File: config.mk
export PLATFORM = ihp-sg13g2
export DESIGN_NAME = pwm_fade_ctrl_flat
export DESIGN_NICKNAME = d
export VERILOG_FILES = /design/src/rtl/pwm_pkg.sv /design/src/rtl/pwm_fade_ctrl_if.sv /design/src/rtl/pwm_rr_pick.sv /design/src/rtl/pwm_fade_ctrl.sv /design/src/flat_wrapper.sv
export SDC_FILE = /design/constraint.sdc
export NUM_CORES = 1
export LEC_CHECK = 0
export BUFFER_PORTS_ARGS = -buffer_cell sg13g2_buf_2
export CORE_UTILIZATION = 40
export CTS_CLUSTER_DIAMETER = 30
export DETAILED_ROUTE_END_ITERATION = 16
export SETUP_SLACK_MARGIN = 0.3
export SLEW_MARGIN = 30
export SYNTH_ARGS = -nofsm -noshare
export SYNTH_HDL_FRONTEND = slang
export SYNTH_HIERARCHICAL = 1
export SYNTH_SLANG_ARGS = --single-unit
File: constraint.sdc
create_clock -name clk -period 5.2 [get_ports clk]
set_input_delay 1.04 -clock clk [delete_from_list [all_inputs] [get_ports clk]]
set_output_delay 1.04 -clock clk [all_outputs]
set_load 0.03 [all_outputs]
File: src/rtl/pwm_pkg.sv
// pwm_fade_ctrl shared definitions.
// Address maps and the per-step fade arithmetic.
package pwm_pkg;

  localparam int PWM_NCH = 8;

  localparam logic [4:0] HA_TGT   = 5'h00;
  localparam logic [4:0] HA_SHIFT = 5'h08;
  localparam logic [4:0] HA_STEP  = 5'h10;
  localparam logic [4:0] HA_DIVL  = 5'h18;
  localparam logic [4:0] HA_DIVH  = 5'h19;

  localparam logic [3:0] PA_THRESH = 4'h0;
  localparam logic [3:0] PA_SHIFT  = 4'h8;

  typedef enum logic [1:0] {
    HR_TGT   = 2'd0,
    HR_SHIFT = 2'd1,
    HR_STEP  = 2'd2,
    HR_CFG   = 2'd3
  } host_rgn_e;

  // One fade step toward tgt, clamped; stp==0 jumps straight to tgt.
  function automatic logic [7:0] fade_next(
    input logic [7:0] cur,
    input logic [7:0] tgt,
    input logic [7:0] stp
  );
    logic [8:0] up;
    logic [7:0] nxt;
    up  = {1'b0, cur} + {1'b0, stp};
    nxt = tgt;
    if (stp != 8'd0) begin
      if (cur < tgt)
        nxt = (up >= {1'b0, tgt}) ? tgt : up[7:0];
      else if (cur > tgt)
        nxt = (stp >= (cur - tgt)) ? tgt : (cur - stp);
    end
    return nxt;
  endfunction

endpackage

File: src/rtl/pwm_fade_ctrl_if.sv
// pwm_fade_ctrl bus bundle.
// Host write handshake plus the pwm core write port.
interface pwm_fade_ctrl_if;
  logic       host_valid;
  logic       host_ready;
  logic [4:0] host_addr;
  logic [7:0] host_data;
  logic [3:0] pwm_addr;
  logic [7:0] pwm_data;
  logic       pwm_we;

  modport master (
    output host_valid, host_addr, host_data,
    input  host_ready, pwm_addr, pwm_data, pwm_we
  );

  modport slave (
    input  host_valid, host_addr, host_data,
    output host_ready, pwm_addr, pwm_data, pwm_we
  );
endinterface

File: src/rtl/pwm_rr_pick.sv
// Round-robin picker over 8 requests.
// First set bit at or above ptr, wrapping mod 8.
module pwm_rr_pick (
  input  logic [7:0] req_i,
  input  logic [2:0] ptr_i,
  output logic       found_o,
  output logic [2:0] idx_o
);

  // Scan from the farthest offset down so the nearest one wins.
  always_comb begin
    found_o = 1'b0;
    idx_o   = ptr_i;
    for (int k = 7; k >= 0; k--) begin
      if (req_i[ptr_i + 3'(k)]) begin
        found_o = 1'b1;
        idx_o   = ptr_i + 3'(k);
      end
    end
  end

endmodule

File: src/rtl/pwm_fade_ctrl.sv
// Fade sequencer between host bus and pwm write port.
// Ramps thresholds on prescaler ticks, one write per clock.
module pwm_fade_ctrl
  import pwm_pkg::*;
#(
  parameter int NCH     = PWM_NCH,
  parameter int PRESC_W = 16
) (
  input  logic            clk,
  input  logic            rst_n,
  pwm_fade_ctrl_if.slave  bus,
  output logic            settled,
  output logic            settle_irq
);

  logic                    rdy_q;
  logic [PRESC_W-1:0]      cnt_q, cnt_d;
  logic [PRESC_W-1:0]      div_q, div_d;
  logic [NCH-1:0][7:0]     cur_q, cur_d;
  logic [NCH-1:0][7:0]     tgt_q, tgt_d;
  logic [NCH-1:0][7:0]     step_q, step_d;
  logic [NCH-1:0]          pend_q, pend_d;
  logic [2:0]              rr_q;
  logic                    we_q;
  logic [3:0]              addr_q;
  logic [7:0]              data_q;
  logic                    settled_q, settled_d;
  logic                    irq_q;

  logic       acc;
  host_rgn_e  rgn;
  logic [2:0] ch_h;
  logic       wr_tgt, wr_shift, wr_step, wr_divl, wr_divh;
  logic       cnt_clr, tick;
  logic       pk_found, pk_go, pk_wr;
  logic [2:0] pk_idx;
  logic [7:0] pk_cur, pk_tgt, pk_nxt;

  assign acc      = bus.host_valid & rdy_q;
  assign rgn      = host_rgn_e'(bus.host_addr[4:3]);
  assign ch_h     = bus.host_addr[2:0];
  assign wr_tgt   = acc && (rgn == HR_TGT);
  assign wr_shift = acc && (rgn == HR_SHIFT);
  assign wr_step  = acc && (rgn == HR_STEP);
  assign wr_divl  = acc && (bus.host_addr == HA_DIVL);
  assign wr_divh  = acc && (bus.host_addr == HA_DIVH);

  // Divider update; shrinking below the count restarts it quietly.
  always_comb begin
    div_d = div_q;
    if (wr_divl) div_d[7:0] = bus.host_data;
    if (wr_divh) div_d[PRESC_W-1:8] = (PRESC_W-8)'(bus.host_data);
  end

  assign cnt_clr = (wr_divl | wr_divh) && (div_d < cnt_q);
  assign tick    = (cnt_q == div_q) && !cnt_clr;
  assign cnt_d   = (tick | cnt_clr) ? '0 : cnt_q + PRESC_W'(1);

  pwm_rr_pick u_pick (
    .req_i   (pend_q),
    .ptr_i   (rr_q),
    .found_o (pk_found),
    .idx_o   (pk_idx)
  );

  assign pk_go  = pk_found & ~wr_shift;
  assign pk_cur = cur_q[pk_idx];
  assign pk_tgt = tgt_q[pk_idx];
  assign pk_nxt = fade_next(pk_cur, pk_tgt, step_q[pk_idx]);
  assign pk_wr  = pk_go && (pk_cur != pk_tgt);

  // Channel state next values: pick, tick, then host register writes.
  always_comb begin
    cur_d     = cur_q;
    tgt_d     = tgt_q;
    step_d    = step_q;
    pend_d    = pend_q;
    settled_d = 1'b1;
    if (pk_wr) cur_d[pk_idx] = pk_nxt;
    if (pk_go) pend_d[pk_idx] = 1'b0;
    for (int i = 0; i < NCH; i++) begin
      if (tick && (cur_d[i] != tgt_q[i])) pend_d[i] = 1'b1;
    end
    if (wr_tgt)  tgt_d[ch_h]  = bus.host_data;
    if (wr_step) step_d[ch_h] = bus.host_data;
    for (int i = 0; i < NCH; i++) begin
      if (cur_d[i] != tgt_d[i]) settled_d = 1'b0;
    end
    if (pend_d != '0) settled_d = 1'b0;
  end

  // Prescaler, channel registers, scheduler pointer and status.
  always_ff @(posedge clk or negedge rst_n) begin
    if (!rst_n) begin
      rdy_q     <= 1'b0;
      cnt_q     <= '0;
      div_q     <= '1;
      cur_q     <= '0;
      tgt_q     <= '0;
      step_q    <= {NCH{8'd1}};
      pend_q    <= '0;
      rr_q      <= 3'd0;
      settled_q <= 1'b1;
      irq_q     <= 1'b0;
    end else begin
      rdy_q     <= 1'b1;
      cnt_q     <= cnt_d;
      div_q     <= div_d;
      cur_q     <= cur_d;
      tgt_q     <= tgt_d;
      step_q    <= step_d;
      pend_q    <= pend_d;
      if (pk_go) rr_q <= pk_idx + 3'd1;
      settled_q <= settled_d;
      irq_q     <= settled_d & ~settled_q;
    end
  end

  // pwm port: passthrough first, else the fade pick.
  always_ff @(posedge clk or negedge rst_n) begin
    if (!rst_n) begin
      we_q   <= 1'b0;
      addr_q <= 4'd0;
      data_q <= 8'd0;
    end else if (wr_shift) begin
      we_q   <= 1'b1;
      addr_q <= PA_SHIFT | {1'b0, ch_h};
      data_q <= bus.host_data;
    end else if (pk_wr) begin
      we_q   <= 1'b1;
      addr_q <= PA_THRESH | {1'b0, pk_idx};
      data_q <= pk_nxt;
    end else begin
      we_q   <= 1'b0;
    end
  end

  assign bus.host_ready = rdy_q;
  assign bus.pwm_we     = we_q;
  assign bus.pwm_addr   = addr_q;
  assign bus.pwm_data   = data_q;
  assign settled        = settled_q;
  assign settle_irq     = irq_q;

endmodule

File: src/flat_wrapper.sv
// flat-port wrapper written by rule: the top's interface ports become plain ports
module pwm_fade_ctrl_flat import pwm_pkg::*;
#(
  parameter int NCH     = PWM_NCH,
  parameter int PRESC_W = 16
)
  (clk, rst_n, settled, settle_irq, bus_host_valid, bus_host_addr, bus_host_data, bus_host_ready, bus_pwm_addr, bus_pwm_data, bus_pwm_we);
  pwm_fade_ctrl_if bus_i ();
  input  logic clk;
  input  logic rst_n;
  output logic settled;
  output logic settle_irq;
  input wire logic [$bits(bus_i.host_valid)-1:0] bus_host_valid;
  input wire logic [$bits(bus_i.host_addr)-1:0] bus_host_addr;
  input wire logic [$bits(bus_i.host_data)-1:0] bus_host_data;
  output wire logic [$bits(bus_i.host_ready)-1:0] bus_host_ready;
  output wire logic [$bits(bus_i.pwm_addr)-1:0] bus_pwm_addr;
  output wire logic [$bits(bus_i.pwm_data)-1:0] bus_pwm_data;
  output wire logic [$bits(bus_i.pwm_we)-1:0] bus_pwm_we;
  assign bus_i.host_valid = bus_host_valid;
  assign bus_i.host_addr = bus_host_addr;
  assign bus_i.host_data = bus_host_data;
  assign bus_host_ready = bus_i.host_ready;
  assign bus_pwm_addr = bus_i.pwm_addr;
  assign bus_pwm_data = bus_i.pwm_data;
  assign bus_pwm_we = bus_i.pwm_we;
  pwm_fade_ctrl #(.NCH(NCH), .PRESC_W(PRESC_W)) u_core (.clk(clk), .rst_n(rst_n), .bus(bus_i), .settled(settled), .settle_irq(settle_irq));
endmodule
# After elaboration in Yosys (flattened, before gate mapping)
# Cells that the tools add are included.
[totals]
inputBits = 16
wordCells = 198
latch_bits = 0
out_inout_bits = 16
ramBits = 0
mem_bits_ro = 0
mem_count = 0
reg_bits = 251
[op_classes]
n_eq_ne = 22
mux = 81
bitwise_logic = 9
order_cmp = 17
reduce_logical = 23
div = 0
n_addsub = 12
shift = 0
multipliers = 0
[op_table]
columns = ["op", "count"]
rows = [
  ["bitwise mux 64 bit", 3],
  ["inequality test 8 bit", 17],
  ["2-to-1 mux 64 bit", 2],
  ["2-to-1 mux 8 bit", 15],
  ["binary-select mux 8 bit (select 3 bit)", 3],
  ["demux 8 bit (select 3 bit)", 2],
  ["less-than comparator 3 x 4 -> 1 bit, second input constant", 10],
  ["2-to-1 mux 1 bit", 36],
  ["binary-select mux 1 bit (select 3 bit)", 8],
  ["2-to-1 mux 3 bit", 8],
  ["logical AND 1 bit", 18],
  ["adder 16 x 1 -> 16 bit, second input constant", 1],
  ["equality test 16 bit", 1],
  ["less-than comparator 16 bit", 1],
  ["2-to-1 mux 16 bit", 1],
  ["nonzero test 8 bit", 2],
  ["subtractor 8 bit", 2],
  ["adder 3 bit, second input constant", 4],
  ["equality test 5 bit, second input constant", 2],
  ["adder 8 x 8 -> 9 bit", 1],
  ["greater-or-equal comparator 9 x 8 -> 1 bit", 1],
  ["AND 8 bit", 1],
  ["greater-or-equal comparator 8 bit", 1],
  ["> comparator 8 bit", 1],
  ["15 further kinds", 23],
]

# Longest topological paths before layout
# Gate-level depths: netlist (run 1).
[depth]
word_depth = 32
mapped_depth = 40
depth_no_buf = 26

# Hierarchy
# The synthesis (run 1) kept the hierarchy.
[modules_own_cells]
columns = ["module", "seq_area_each_um2", "cells_per_inst", "n_inst", "area_each_um2"]
rows = [
  ["pwm_fade_ctrl", 12296.2, 2369, 1, 35436.7],
  ["pwm_rr_pick", 0.0, 104, 1, 1329.8],
]

# Worst setup path before layout (run 1)
# Ideal clock, no wire load.
[synth_path]
path_type = "flip-flop to flip-flop"
from = "register u_core.rr_q[0]"
to = "register u_core.settled_q, in the netlist u_core/settled"
slack_ns = 0.582
required_ns = 5.076
path_stages_with_launch = 37
n_path_buf = 11
arrival_ns = 4.494
synth_period_minus_slack_ns = 4.618
setup_time_ns = 0.124
cell_sequence = "dfrbpq_1 -> buf_16 -> buf_16 -> nand2_2 -> xnor2_1 -> mux2_1 -> nand2b_1 -> a21o_1 -> o21ai_1 -> xnor2_1 -> buf_16 -> buf_16 -> mux2_1 -> mux2_2 -> a221oi_1 -> buf_4 -> a21o_1 -> buf_2 -> and3_1 -> a21o_1 -> nand3_1 -> buf_1 -> a221oi_1 -> buf_2 -> a221oi_1 -> or3_1 -> buf_8 -> nor4_2 -> or3_1 -> buf_4 -> buf_4 -> xnor2_1 -> a22oi_1 -> nand4_1 -> or4_1 -> or4_1 -> or4_1"
[synth_via]
elab_chain_cells = 31
elab_cells_between_ends = 115
cone_classes = "10 x add/sub; 6 x order compare; 17 x eq/ne; 67 x mux; 3 x bitwise; 12 x reduce/logical"
[synth_rtl]
columns = ["element", "line_no", "rtl"]
rows = [
  ["from (decl)", "pwm_fade_ctrl.sv:23", "logic [2:0] rr_q;"],
  ["from (signal assigned)", "pwm_fade_ctrl.sv:113", "if (pk_go) rr_q <= pk_idx + 3'd1;"],
  ["adder 3 bit", "pwm_rr_pick.sv:15, pwm_rr_pick.sv:17", ""],
  ["binary-select mux 1 bit (select 3 bit)", "pwm_rr_pick.sv:15", "if (req_i[ptr_i + 3'(k)]) begin"],
  ["2-to-1 mux 1 bit (not written as such)", "pwm_rr_pick.sv:15", ""],
  ["2-to-1 mux 3 bit (7 in series)", "pwm_rr_pick.sv:15", ""],
  ["2-to-1 mux 3 bit (*)", "pwm_rr_pick.sv:15", ""],
  ["via u_core.pk_idx[1]", "pwm_fade_ctrl.sv:36", "logic [2:0] pk_idx;"],
  ["binary-select mux 8 bit (select 3 bit), on equally long branches", "pwm_fade_ctrl.sv:67, pwm_fade_ctrl.sv:68", ""],
  ["2-to-1 mux 8 bit, on equally long branches", "pwm_fade_ctrl.sv:67, pwm_fade_ctrl.sv:68", ""],
  ["(+3 left out)", "-", ""],
  ["2-to-1 mux 8 bit", "pwm_pkg.sv:36", "else if (cur > tgt)"],
  ["2-to-1 mux 8 bit", "pwm_pkg.sv:34", "if (cur < tgt)"],
  ["2-to-1 mux 8 bit", "pwm_pkg.sv:33", "if (stp != 8'd0) begin"],
  ["bitwise mux 64 bit", "pwm_fade_ctrl.sv:79", "if (pk_wr) cur_d[pk_idx] = pk_nxt;"],
  ["2-to-1 mux 64 bit", "pwm_fade_ctrl.sv:79", ""],
  ["inequality test 8 bit", "pwm_fade_ctrl.sv:87", "if (cur_d[i] != tgt_d[i]) settled_d = 1'b0;"],
  ["2-to-1 mux 1 bit (8 in series)", "pwm_fade_ctrl.sv:87", ""],
  ["2-to-1 mux 1 bit (*)", "pwm_fade_ctrl.sv:89", "if (pend_d != '0) settled_d = 1'b0;"],
  ["to (signal assigned)", "pwm_fade_ctrl.sv:114", "settled_q <= settled_d;"],
  ["to (decl)", "pwm_fade_ctrl.sv:27", "logic settled_q, settled_d;"],
]
# The timed path passes the listed nets; every way through them passes the cells marked *. The select of a mux whose other input is x is not followed.
# A chain may end at the register's enable or synchronous reset.

# Worst setup path in the final report (run 1)
[layout_path]
from = "register u_core.rr_q[0]"
to = "register u_core.irq_q, in the netlist u_core/settle_irq"
[layout_via]
elab_chain_cells = 32
elab_cells_between_ends = 116
cone_classes = "10 x add/sub; 6 x order compare; 17 x eq/ne; 67 x mux; 4 x bitwise; 12 x reduce/logical"
[layout_rtl]
columns = ["element", "line_no", "rtl"]
rows = [
  ["adder 3 bit", "pwm_rr_pick.sv:15, pwm_rr_pick.sv:17", ""],
  ["binary-select mux 1 bit (select 3 bit)", "pwm_rr_pick.sv:15", ""],
  ["2-to-1 mux 1 bit (not written as such)", "pwm_rr_pick.sv:15", ""],
  ["2-to-1 mux 3 bit (7 in series)", "pwm_rr_pick.sv:15", ""],
  ["2-to-1 mux 3 bit (*)", "pwm_rr_pick.sv:15", ""],
  ["via u_core.pk_idx[1]", "pwm_fade_ctrl.sv:36", ""],
  ["binary-select mux 8 bit (select 3 bit), on equally long branches", "pwm_fade_ctrl.sv:67, pwm_fade_ctrl.sv:68", ""],
  ["2-to-1 mux 8 bit, on equally long branches", "pwm_fade_ctrl.sv:67, pwm_fade_ctrl.sv:68", ""],
  ["(+4 left out)", "-", ""],
  ["2-to-1 mux 8 bit", "pwm_pkg.sv:34", ""],
  ["2-to-1 mux 8 bit", "pwm_pkg.sv:33", ""],
  ["bitwise mux 64 bit", "pwm_fade_ctrl.sv:79", ""],
  ["2-to-1 mux 64 bit", "pwm_fade_ctrl.sv:79", ""],
  ["inequality test 8 bit", "pwm_fade_ctrl.sv:87", ""],
  ["2-to-1 mux 1 bit (8 in series)", "pwm_fade_ctrl.sv:87", ""],
  ["2-to-1 mux 1 bit (*)", "pwm_fade_ctrl.sv:89", ""],
  ["AND 1 bit (*)", "pwm_fade_ctrl.sv:115", "irq_q <= settled_d & ~settled_q;"],
  ["to (signal assigned)", "pwm_fade_ctrl.sv:115", ""],
  ["to (decl)", "pwm_fade_ctrl.sv:28", "logic irq_q;"],
]
# Marks and branches as above.

==> impl_metrics.env, run 1 <==
export IMPL_report_power_total_mw=9.23
export IMPL_drv_fanout=1
export IMPL_antenna_violations_before_repair=0
export IMPL_max_slew_worst_pin_slew_ns=0.780
export IMPL_failed_checks="fanout limit, setup timing"
export IMPL_cts_tree="built"
export IMPL_total_leakage_power_nw=3230
export IMPL_timing_hold_worst_path_depth=2
export IMPL_powerDensity_nw_per_um2=210
export IMPL_design_core_area_sq_um=90400
export IMPL_diodes=0
export IMPL_floorplan_die_area_sq_um=114000
export IMPL_metal3RoutedLength_microns=48000
export IMPL_r2r_worst_path_cells=37
export IMPL_mappedNetlistArea_sq_um=36800
export IMPL_maxSlewViolCount=0
export IMPL_slew_limit_headroom_pct=68.9
export IMPL_post_synth_cell_area_avg_sq_um=14.9
export IMPL_track_usage_pct=12.3
export IMPL_critical_path_cell_count=37
export IMPL_timing_critical_path_fanout_max=7
export IMPL_run_status="finished, violations left"
export IMPL_route_vias_total=21300
export IMPL_die_h_microns=338
export IMPL_grt_overflow_total=0
export IMPL_max_clock_freq_ghz=0.189
export IMPL_cp_data_arrival_time_ns=5.45
export IMPL_crit_top_cell="sg13g2_buf_2"
export IMPL_io_buffer_count=31
export IMPL_hold_class="flip-flop to flip-flop"
export IMPL_chipWidth_microns=338
export IMPL_max_stage_delay_ns=0.28
export IMPL_timing_setup_tns_ns=-0.172
export IMPL_rows=79
export IMPL_layout_common_cells="sg13g2_buf_1 (486), sg13g2_dfrbpq_1 (248), sg13g2_nand2_1 (210), sg13g2_o21ai_1 (201), sg13g2_nor2_1 (190)"
export IMPL_routed_wl_microns=111000
export IMPL_worst_path_max_delay_cell="sg13g2_or4_1"
export IMPL_ys_seq_area_share_pct=33.4
export IMPL_grt_pass1_vias=20100
export IMPL_maxCapViolCount=0
export IMPL_num_nets_final=2898
export IMPL_timing_worst_setup_path_type="flip-flop to flip-flop"
export IMPL_clock_pin_slew_of_the_registers_on_the_worst_case_setup_and_hold_paths_ns=0.02
export IMPL_crit_path_start_kind="flip-flop"
export IMPL_wirelength_metal2_microns=46600
export IMPL_ir_worst_vdd_mv=7.51
export IMPL_rsz0062_at_grt="yes"
export IMPL_hpwl_microns=88100
export IMPL_clk_insertion_delay_late_ns=0.33
export IMPL_dr_first_iter_drc_count=2355
export IMPL_synth_net_count=2489
export IMPL_clock_tree_htree_level_count=4
export IMPL_cts_path_max_buffers=3
export IMPL_path_buf_inv=12
export IMPL_kind_of_capture_point_of_the_worst_setup_path="flip-flop"
export IMPL_required_ns=5.36
export IMPL_cts_sinks=251
export IMPL_finalHoldViolCount=0
export IMPL_mostFrequentLayoutCell="sg13g2_buf_1"
export IMPL_grt_first_pass_wirelength_microns=158000
export IMPL_yosys_register_bits=251
export IMPL_final_period_utilization_pct=102
export IMPL_synth_yosys_warnings=5
export IMPL_antenna_violating_nets_left=0
export IMPL_drive_above_1_share_pct=13.9
export IMPL_drc=0
export IMPL_root_buf_cell="sg13g2_buf_16"
export IMPL_top_level_ports=32
export IMPL_grt_max_degree=17
export IMPL_timing_final_crit_period_ns=5.29
export IMPL_setup_viol=2
export IMPL_critPathTopFamily="simple AND/OR/NAND/NOR gates"
export IMPL_avgRoutedWirePerCell_microns=38.0
export IMPL_cts_made_buffers=81
export IMPL_netlist_cell_type_count=41
export IMPL_fin_ws_ns=-0.0923
export IMPL_vias_per_cell=7.28
export IMPL_globalplace_congestion=0.676
export IMPL_syn_inst=2473
export IMPL_final_setup_skew_ns=0.0217
export IMPL_initial_core_util_pct=40.7
export IMPL_area_growth_synth_to_final_pct=19.6
export IMPL_drtPass1Iterations=7
export IMPL_detailroute_wirelength_metal4_microns=14800
export IMPL_tap_cells=0
==> per-stage QoR <==
stage	worst slack (ns)	hold WS (ns)	instance area (sq um)	util [%]	cells
6_report	-0.0923	0.310	44000	48.6	2924
3_5_place_dp	-0.273	0.296	37800	41.8	2664
2_1_floorplan	0.582	0.260	36800	-	2473
5_1_grt	-0.332	0.321	44000	48.6	2924
3_3_place_gp	-0.116	0.276	37800	41.8	2663
4_1_cts	0.143	0.305	43100	47.6	2866
==> where the power goes <==
group	switching, mW	internal (mW)	total (mW)
logic	1.57	1.19	2.76
registers	0.151	2.89	3.04
clock network	0.901	2.52	3.42
total	2.63	6.60	9.23
==> tightest hold or removal path: cells and delay by family (launching register included) <==
family / cells / cell delay [ns]
AOI/OAI and AO/OA: 1 / 0.04
and+or+nand+nor: 1 / 0.06
DFF: 1 / 0.17
==> flip-flops by register name, summed over array words and instances (netlist names), 3 cells and up <==
register             flops
u_core/pend_q            8
u_core/div_q            16
u_core/cnt_q            16
u_core/cur_q            64
u_core/step_q           64
u_core/bus.pwm_addr      4
u_core/rr_q              3
u_core/bus.pwm_data      8
u_core/tgt_q            64
==> routing by layer <==
metal   vias up  part of all wire, %  GRT usage, %
Metal3     1632                   43          19.6
Metal5        -                  1.5         0.305
Metal1     9601                    -             -
Metal2     9924                   42          27.5
Metal4      142                   13          2.85
==> worst paths after layout <==
check	startpoint	endpoint	slack [ns]
worst max-delay path	u_core/rr_q[0]$_DFFE_PN0P_	u_core/settle_irq$_DFF_PN0_	-0.09
worst max register to register	u_core/rr_q[0]$_DFFE_PN0P_	u_core/settle_irq$_DFF_PN0_	-0.09
worst min-delay path	u_core/step_q[48]$_DFFE_PN1P_	u_core/step_q[48]$_DFFE_PN1P_	0.31
worst min register to register	u_core/step_q[48]$_DFFE_PN1P_	u_core/step_q[48]$_DFFE_PN1P_	0.31
max in group asynchronous	rst_n	u_core/tgt_q[36]$_DFF_PN0_	2.89
min in group asynchronous	rst_n	u_core/cur_q[54]$_DFF_PN0_	1.03
==> cell type report <==
cell class	instances	area (sq um)
sequential	251	12300
multi-input combinational	1764	20500
timing repair buffer	688	6380
tie	1	7.26
inverter	95	541
clock buffer	93	4070
fill	5141	46500
clock inverter	32	221
==> kinds of logic (layout without fill, tap and decap cells) <==
family	count (synthesis)	in the layout	share of synthesized area, %
simple gates	878	878	21.2
flops	251	251	33.4
xor+xnor	178	178	7.03
compound gates	492	492	13.8
buf+inv	457	908	11.5
mux	216	216	12.9
other cells	1	1	0.0197
==> Yosys cell counts (all sizes together) <==
| cell type | instances | share of area, % |
|---|---|---|
| buf | 362 | 10 |
| nor2 | 201 | 4.0 |
| inv | 95 | 1.4 |
| or2 | 22 | 0.54 |
| xor2 | 67 | 2.6 |
| nor3 | 86 | 2.2 |
| nand2b | 45 | 1.1 |
| or3 | 9 | 0.31 |
| and4 | 20 | 0.79 |
| mux2 | 174 | 8.6 |
| or4 | 13 | 0.51 |
| nand2 | 215 | 4.3 |
| nand3b | 23 | 0.79 |
| nand4 | 37 | 1.1 |
| nand3 | 74 | 1.8 |
| a21oi | 133 | 3.4 |
| mux4 | 42 | 4.4 |
| and2 | 50 | 1.2 |
| tiehi | 1 | 0.020 |
| xnor2 | 111 | 4.4 |
| nor2b | 32 | 0.79 |
| dfrbpq | 251 | 33 |
| a21o | 40 | 1.4 |
| a221oi | 57 | 2.3 |
| and3 | 14 | 0.48 |
| nor4 | 37 | 1.2 |
| o21ai | 201 | 5.0 |
| a22oi | 61 | 1.8 |
==> what timing repair did <==
item	CTS	global route
hold endpoints to repair	0	0
setup buffers	77	58
pin swaps	64	81
setup endpoints to repair	14	12
resized for setup	75	74
cloned	0	0
hold buffers	0	0
No activity file was read; power rests on OpenSTA's default activity.
==> run 2: changes to the inputs <==
--- a/config.mk
+++ b/config.mk
@@ -6,7 +6,9 @@
 export NUM_CORES = 1
 export LEC_CHECK = 0
 export BUFFER_PORTS_ARGS = -buffer_cell sg13g2_buf_2
+export CORE_MARGIN = 24
 export CORE_UTILIZATION = 40
+export CTS_BUF_LIST = sg13g2_buf_4 sg13g2_buf_8
 export CTS_CLUSTER_DIAMETER = 30
 export DETAILED_ROUTE_END_ITERATION = 16
 export SETUP_SLACK_MARGIN = 0.3
==> run 2 against run 1 <==
Net effect:
- the run still ends with fanout limit, setup timing unresolved
- routed wire length decreased by 3.1%
- clock skew decreased by 0.0067 ns
- combinational power decreased by 2%
- via count decreased by 1.3%
- maximum frequency increased by 1.5%
- clock-buffer cell count decreased by 5
- power decreased by 17%
- cell count decreased by 0.79%
- register-to-register slack improved by 0.08 ns
- critical endpoint is now u_core/settled$_DFF_PN1_
- highest routed layer unchanged
==> impl_metrics.env, run 2 (synthesis gave the netlist of run 1 again) <==
export IMPL_reg2reg_to="u_core/settled$_DFF_PN1_"
export IMPL_initial_core_util_pct=40.7
export IMPL_route_vias_total=21000
export IMPL_path_buf_inv=12
export IMPL_grt_pass1_vias=19900
export IMPL_worst_path_max_delay_cell="sg13g2_a221oi_1"
export IMPL_timing_worst_setup_path_type="flip-flop to flip-flop"
export IMPL_reg2reg_setup_slack_ns=-0.02
export IMPL_final_period_utilization_pct=100
export IMPL_detailroute_wirelength_metal4_microns=12500
export IMPL_routed_wl_microns=108000
export IMPL_hpwl_microns=86200
export IMPL_vias_per_cell=7.25
export IMPL_crit_path_start_kind="flip-flop"
export IMPL_root_buf_cell="sg13g2_buf_8"
export IMPL_cts_path_max_buffers=3
export IMPL_clk_insertion_delay_late_ns=0.34
export IMPL_drv_fanout=1
export IMPL_antenna_violations_before_repair=0
export IMPL_fin_ws_ns=-0.0156
export IMPL_ir_worst_vdd_mv=3.70
export IMPL_failed_checks="fanout limit, setup timing"
export IMPL_critPathTopFamily="simple AND/OR/NAND/NOR gates"
export IMPL_stdcell_area_sq_um=41800
export IMPL_r2r_worst_path_cells=36
export IMPL_maxCapViolCount=0
export IMPL_global_route_metal4_utilization_pct=1.88
export IMPL_cts_tree="built"
export IMPL_grt_first_pass_wirelength_microns=154000
export IMPL_final_setup_skew_ns=0.0150
export IMPL_dpl_cell_area_sq_um=37900
export IMPL_setup_viol=1
export IMPL_biggestRegsByFlops="u_core/cur_q (64), u_core/step_q (64), u_core/tgt_q (64)"
export IMPL_wirelength_metal2_microns=45200
export IMPL_total_leakage_power_nw=3290
export IMPL_timing_final_crit_period_ns=5.22
export IMPL_mostFrequentLayoutCell="sg13g2_buf_1"
export IMPL_io_buffer_count=31
export IMPL_drive_above_1_share_pct=13.5
export IMPL_clock_pin_slew_of_the_registers_on_the_worst_case_setup_and_hold_paths_ns=0.03
export IMPL_hold_path_endpoint="u_core/step_q[40]$_DFFE_PN1P_"
export IMPL_metal3RoutedLength_microns=48500
export IMPL_dr_first_iter_drc_count=2052
export IMPL_clock_tree_htree_level_count=4
export IMPL_finalHoldViolCount=0
export IMPL_antenna_violating_nets_left=0
export IMPL_avgRoutedWirePerCell_microns=37.1
export IMPL_report_power_total_mw=7.69
export IMPL_drtPass1Iterations=7
export IMPL_run_status="finished, violations left"
export IMPL_timing_hold_worst_path_depth=2
export IMPL_drc=0
export IMPL_floorplan_die_area_sq_um=123000
export IMPL_groute_layer_metal2_usage_pct=24.4
export IMPL_die_h_microns=351
export IMPL_max_slew_worst_pin_slew_ns=0.833
export IMPL_holdCritStartpoint="u_core/step_q[40]$_DFFE_PN1P_"
export IMPL_track_usage_pct=11.0
export IMPL_kind_of_capture_point_of_the_worst_setup_path="flip-flop"
export IMPL_grt_busiest_layer="Metal2"
export IMPL_max_stage_delay_ns=0.23
export IMPL_area_growth_synth_to_final_pct=13.7
export IMPL_num_nets_final=2875
export IMPL_slew_limit_headroom_pct=66.8
export IMPL_cp_data_arrival_time_ns=5.43
export IMPL_rsz0062_at_grt="yes"
export IMPL_tap_cells=0
export IMPL_layout_common_cells="sg13g2_buf_1 (479), sg13g2_dfrbpq_1 (249), sg13g2_nand2_1 (208), sg13g2_o21ai_1 (201), sg13g2_nor2_1 (191)"
export IMPL_grt_max_degree=17
export IMPL_diodes=0
export IMPL_maxSlewViolCount=0
export IMPL_reg2reg_from="u_core/rr_q[0]$_DFFE_PN0P_"
export IMPL_rows=79
export IMPL_globalplace_congestion=0.648
export IMPL_cts_made_buffers=75
export IMPL_cts_sinks=251
export IMPL_top_level_ports=32
export IMPL_timing_critical_path_fanout_max=8
export IMPL_global_routing_metal3_resource_utilization_pct=18.2
export IMPL_powerDensity_nw_per_um2=184
export IMPL_hold_class="flip-flop to flip-flop"
export IMPL_grt_overflow_total=0
export IMPL_design_core_area_sq_um=90400
export IMPL_required_ns=5.41
export IMPL_max_clock_freq_ghz=0.192
export IMPL_chipWidth_microns=351
## run 2: cell count changes in the layout (fill, tap and decap cells not counted), moves of 3 or more
cell and change:
sg13g2_a21oi_1 -4, sg13g2_buf_16 -89, sg13g2_inv_4 +3, sg13g2_a21oi_2 +4, sg13g2_buf_8 +80, sg13g2_buf_4 +6
sg13g2_inv_2 -7, sg13g2_buf_2 -12, sg13g2_buf_1 -7, sg13g2_nand2b_2 +3, sg13g2_inv_1 +3, sg13g2_nand2b_1 -3
## run 2: what timing repair did
| action | 4_1_cts | 5_1_grt |
|---|---|---|
| setup endpoints to repair | 9 | 13 |
| hold buffers | 0 | 0 |
| endpoints found under the hold margin | 0 | 0 |
| gates resized for setup | 63 | 67 |
| pin swaps | 63 | 62 |
| setup buffers | 62 | 62 |
## run 2: through the flow
step | worst slack (ns) | setup TNS, ns | utilization [%] | hold WS [ns] | std cells
final | -0.0156 | -0.0156 | 46.2 | 0.296 | 2901
after global routing | -0.261 | -0.759 | 46.2 | 0.306 | 2901
after CTS | 0.0914 | 0 | 45.4 | 0.296 | 2839
after detailed placement | -0.178 | -0.336 | 41.9 | 0.288 | 2658
after global placement | -0.0711 | -0.115 | 41.9 | 0.273 | 2658
after floorplan | 0.582 | 0 | - | 0.260 | 2473
## run 2: routing by layer
metal	vias to the layer above	part of all wire (%)
Metal1	9555	-
Metal2	9844	42
Metal3	1499	45
Metal4	124	12
Metal5	-	1.5
## run 2: area by class of cell
cell class                      instances  area, sq um
Clock buffer                           88         2080
Clock inverter                         31          232
Fill cell                            5345        48600
Multi-Input combinational cell       1764        20500
Tie cell                                1         7.26
Sequential cell                       251        12300
Timing Repair Buffer                  671         6140
Inverter                               95          528
## run 2: worst register-to-register path, delay by kind of cell (launching register included)
kind | cells | stage delay (ns)
AO/OA/AOI/OAI | 9 | 1.24
XOR/XNOR | 1 | 0.13
buffers and inverters | 12 | 1.45
AND/OR/NAND/NOR | 12 | 1.73
flip-flops | 1 | 0.21
multiplexers | 2 | 0.33
## run 2: how the worst max path moves through the flow
stage	end	start	cells after the start
final	u_core/settled$_DFF_PN1_	u_core/rr_q[0]$_DFFE_PN0P_	36
after global routing	u_core/settled$_DFF_PN1_	u_core/rr_q[0]$_DFFE_PN0P_	38
after CTS	u_core/settled$_DFF_PN1_	u_core/rr_q[0]$_DFFE_PN0P_	34
after detailed placement	u_core/settled$_DFF_PN1_	u_core/rr_q[2]$_DFFE_PN0P_	32
after global placement	u_core/settled$_DFF_PN1_	u_core/rr_q[0]$_DFFE_PN0P_	34
after floorplan	u_core/settled$_DFF_PN1_	u_core/rr_q[0]$_DFFE_PN0P_	36
## run 2: power breakdown
| part | switching [mW] | total [mW] | internal [mW] |
|---|---|---|---|
| registers | 0.143 | 3.03 | 2.89 |
| clock network | 0.687 | 1.96 | 1.27 |
| logic | 1.57 | 2.70 | 1.13 |
| total | 2.40 | 7.69 | 5.28 |
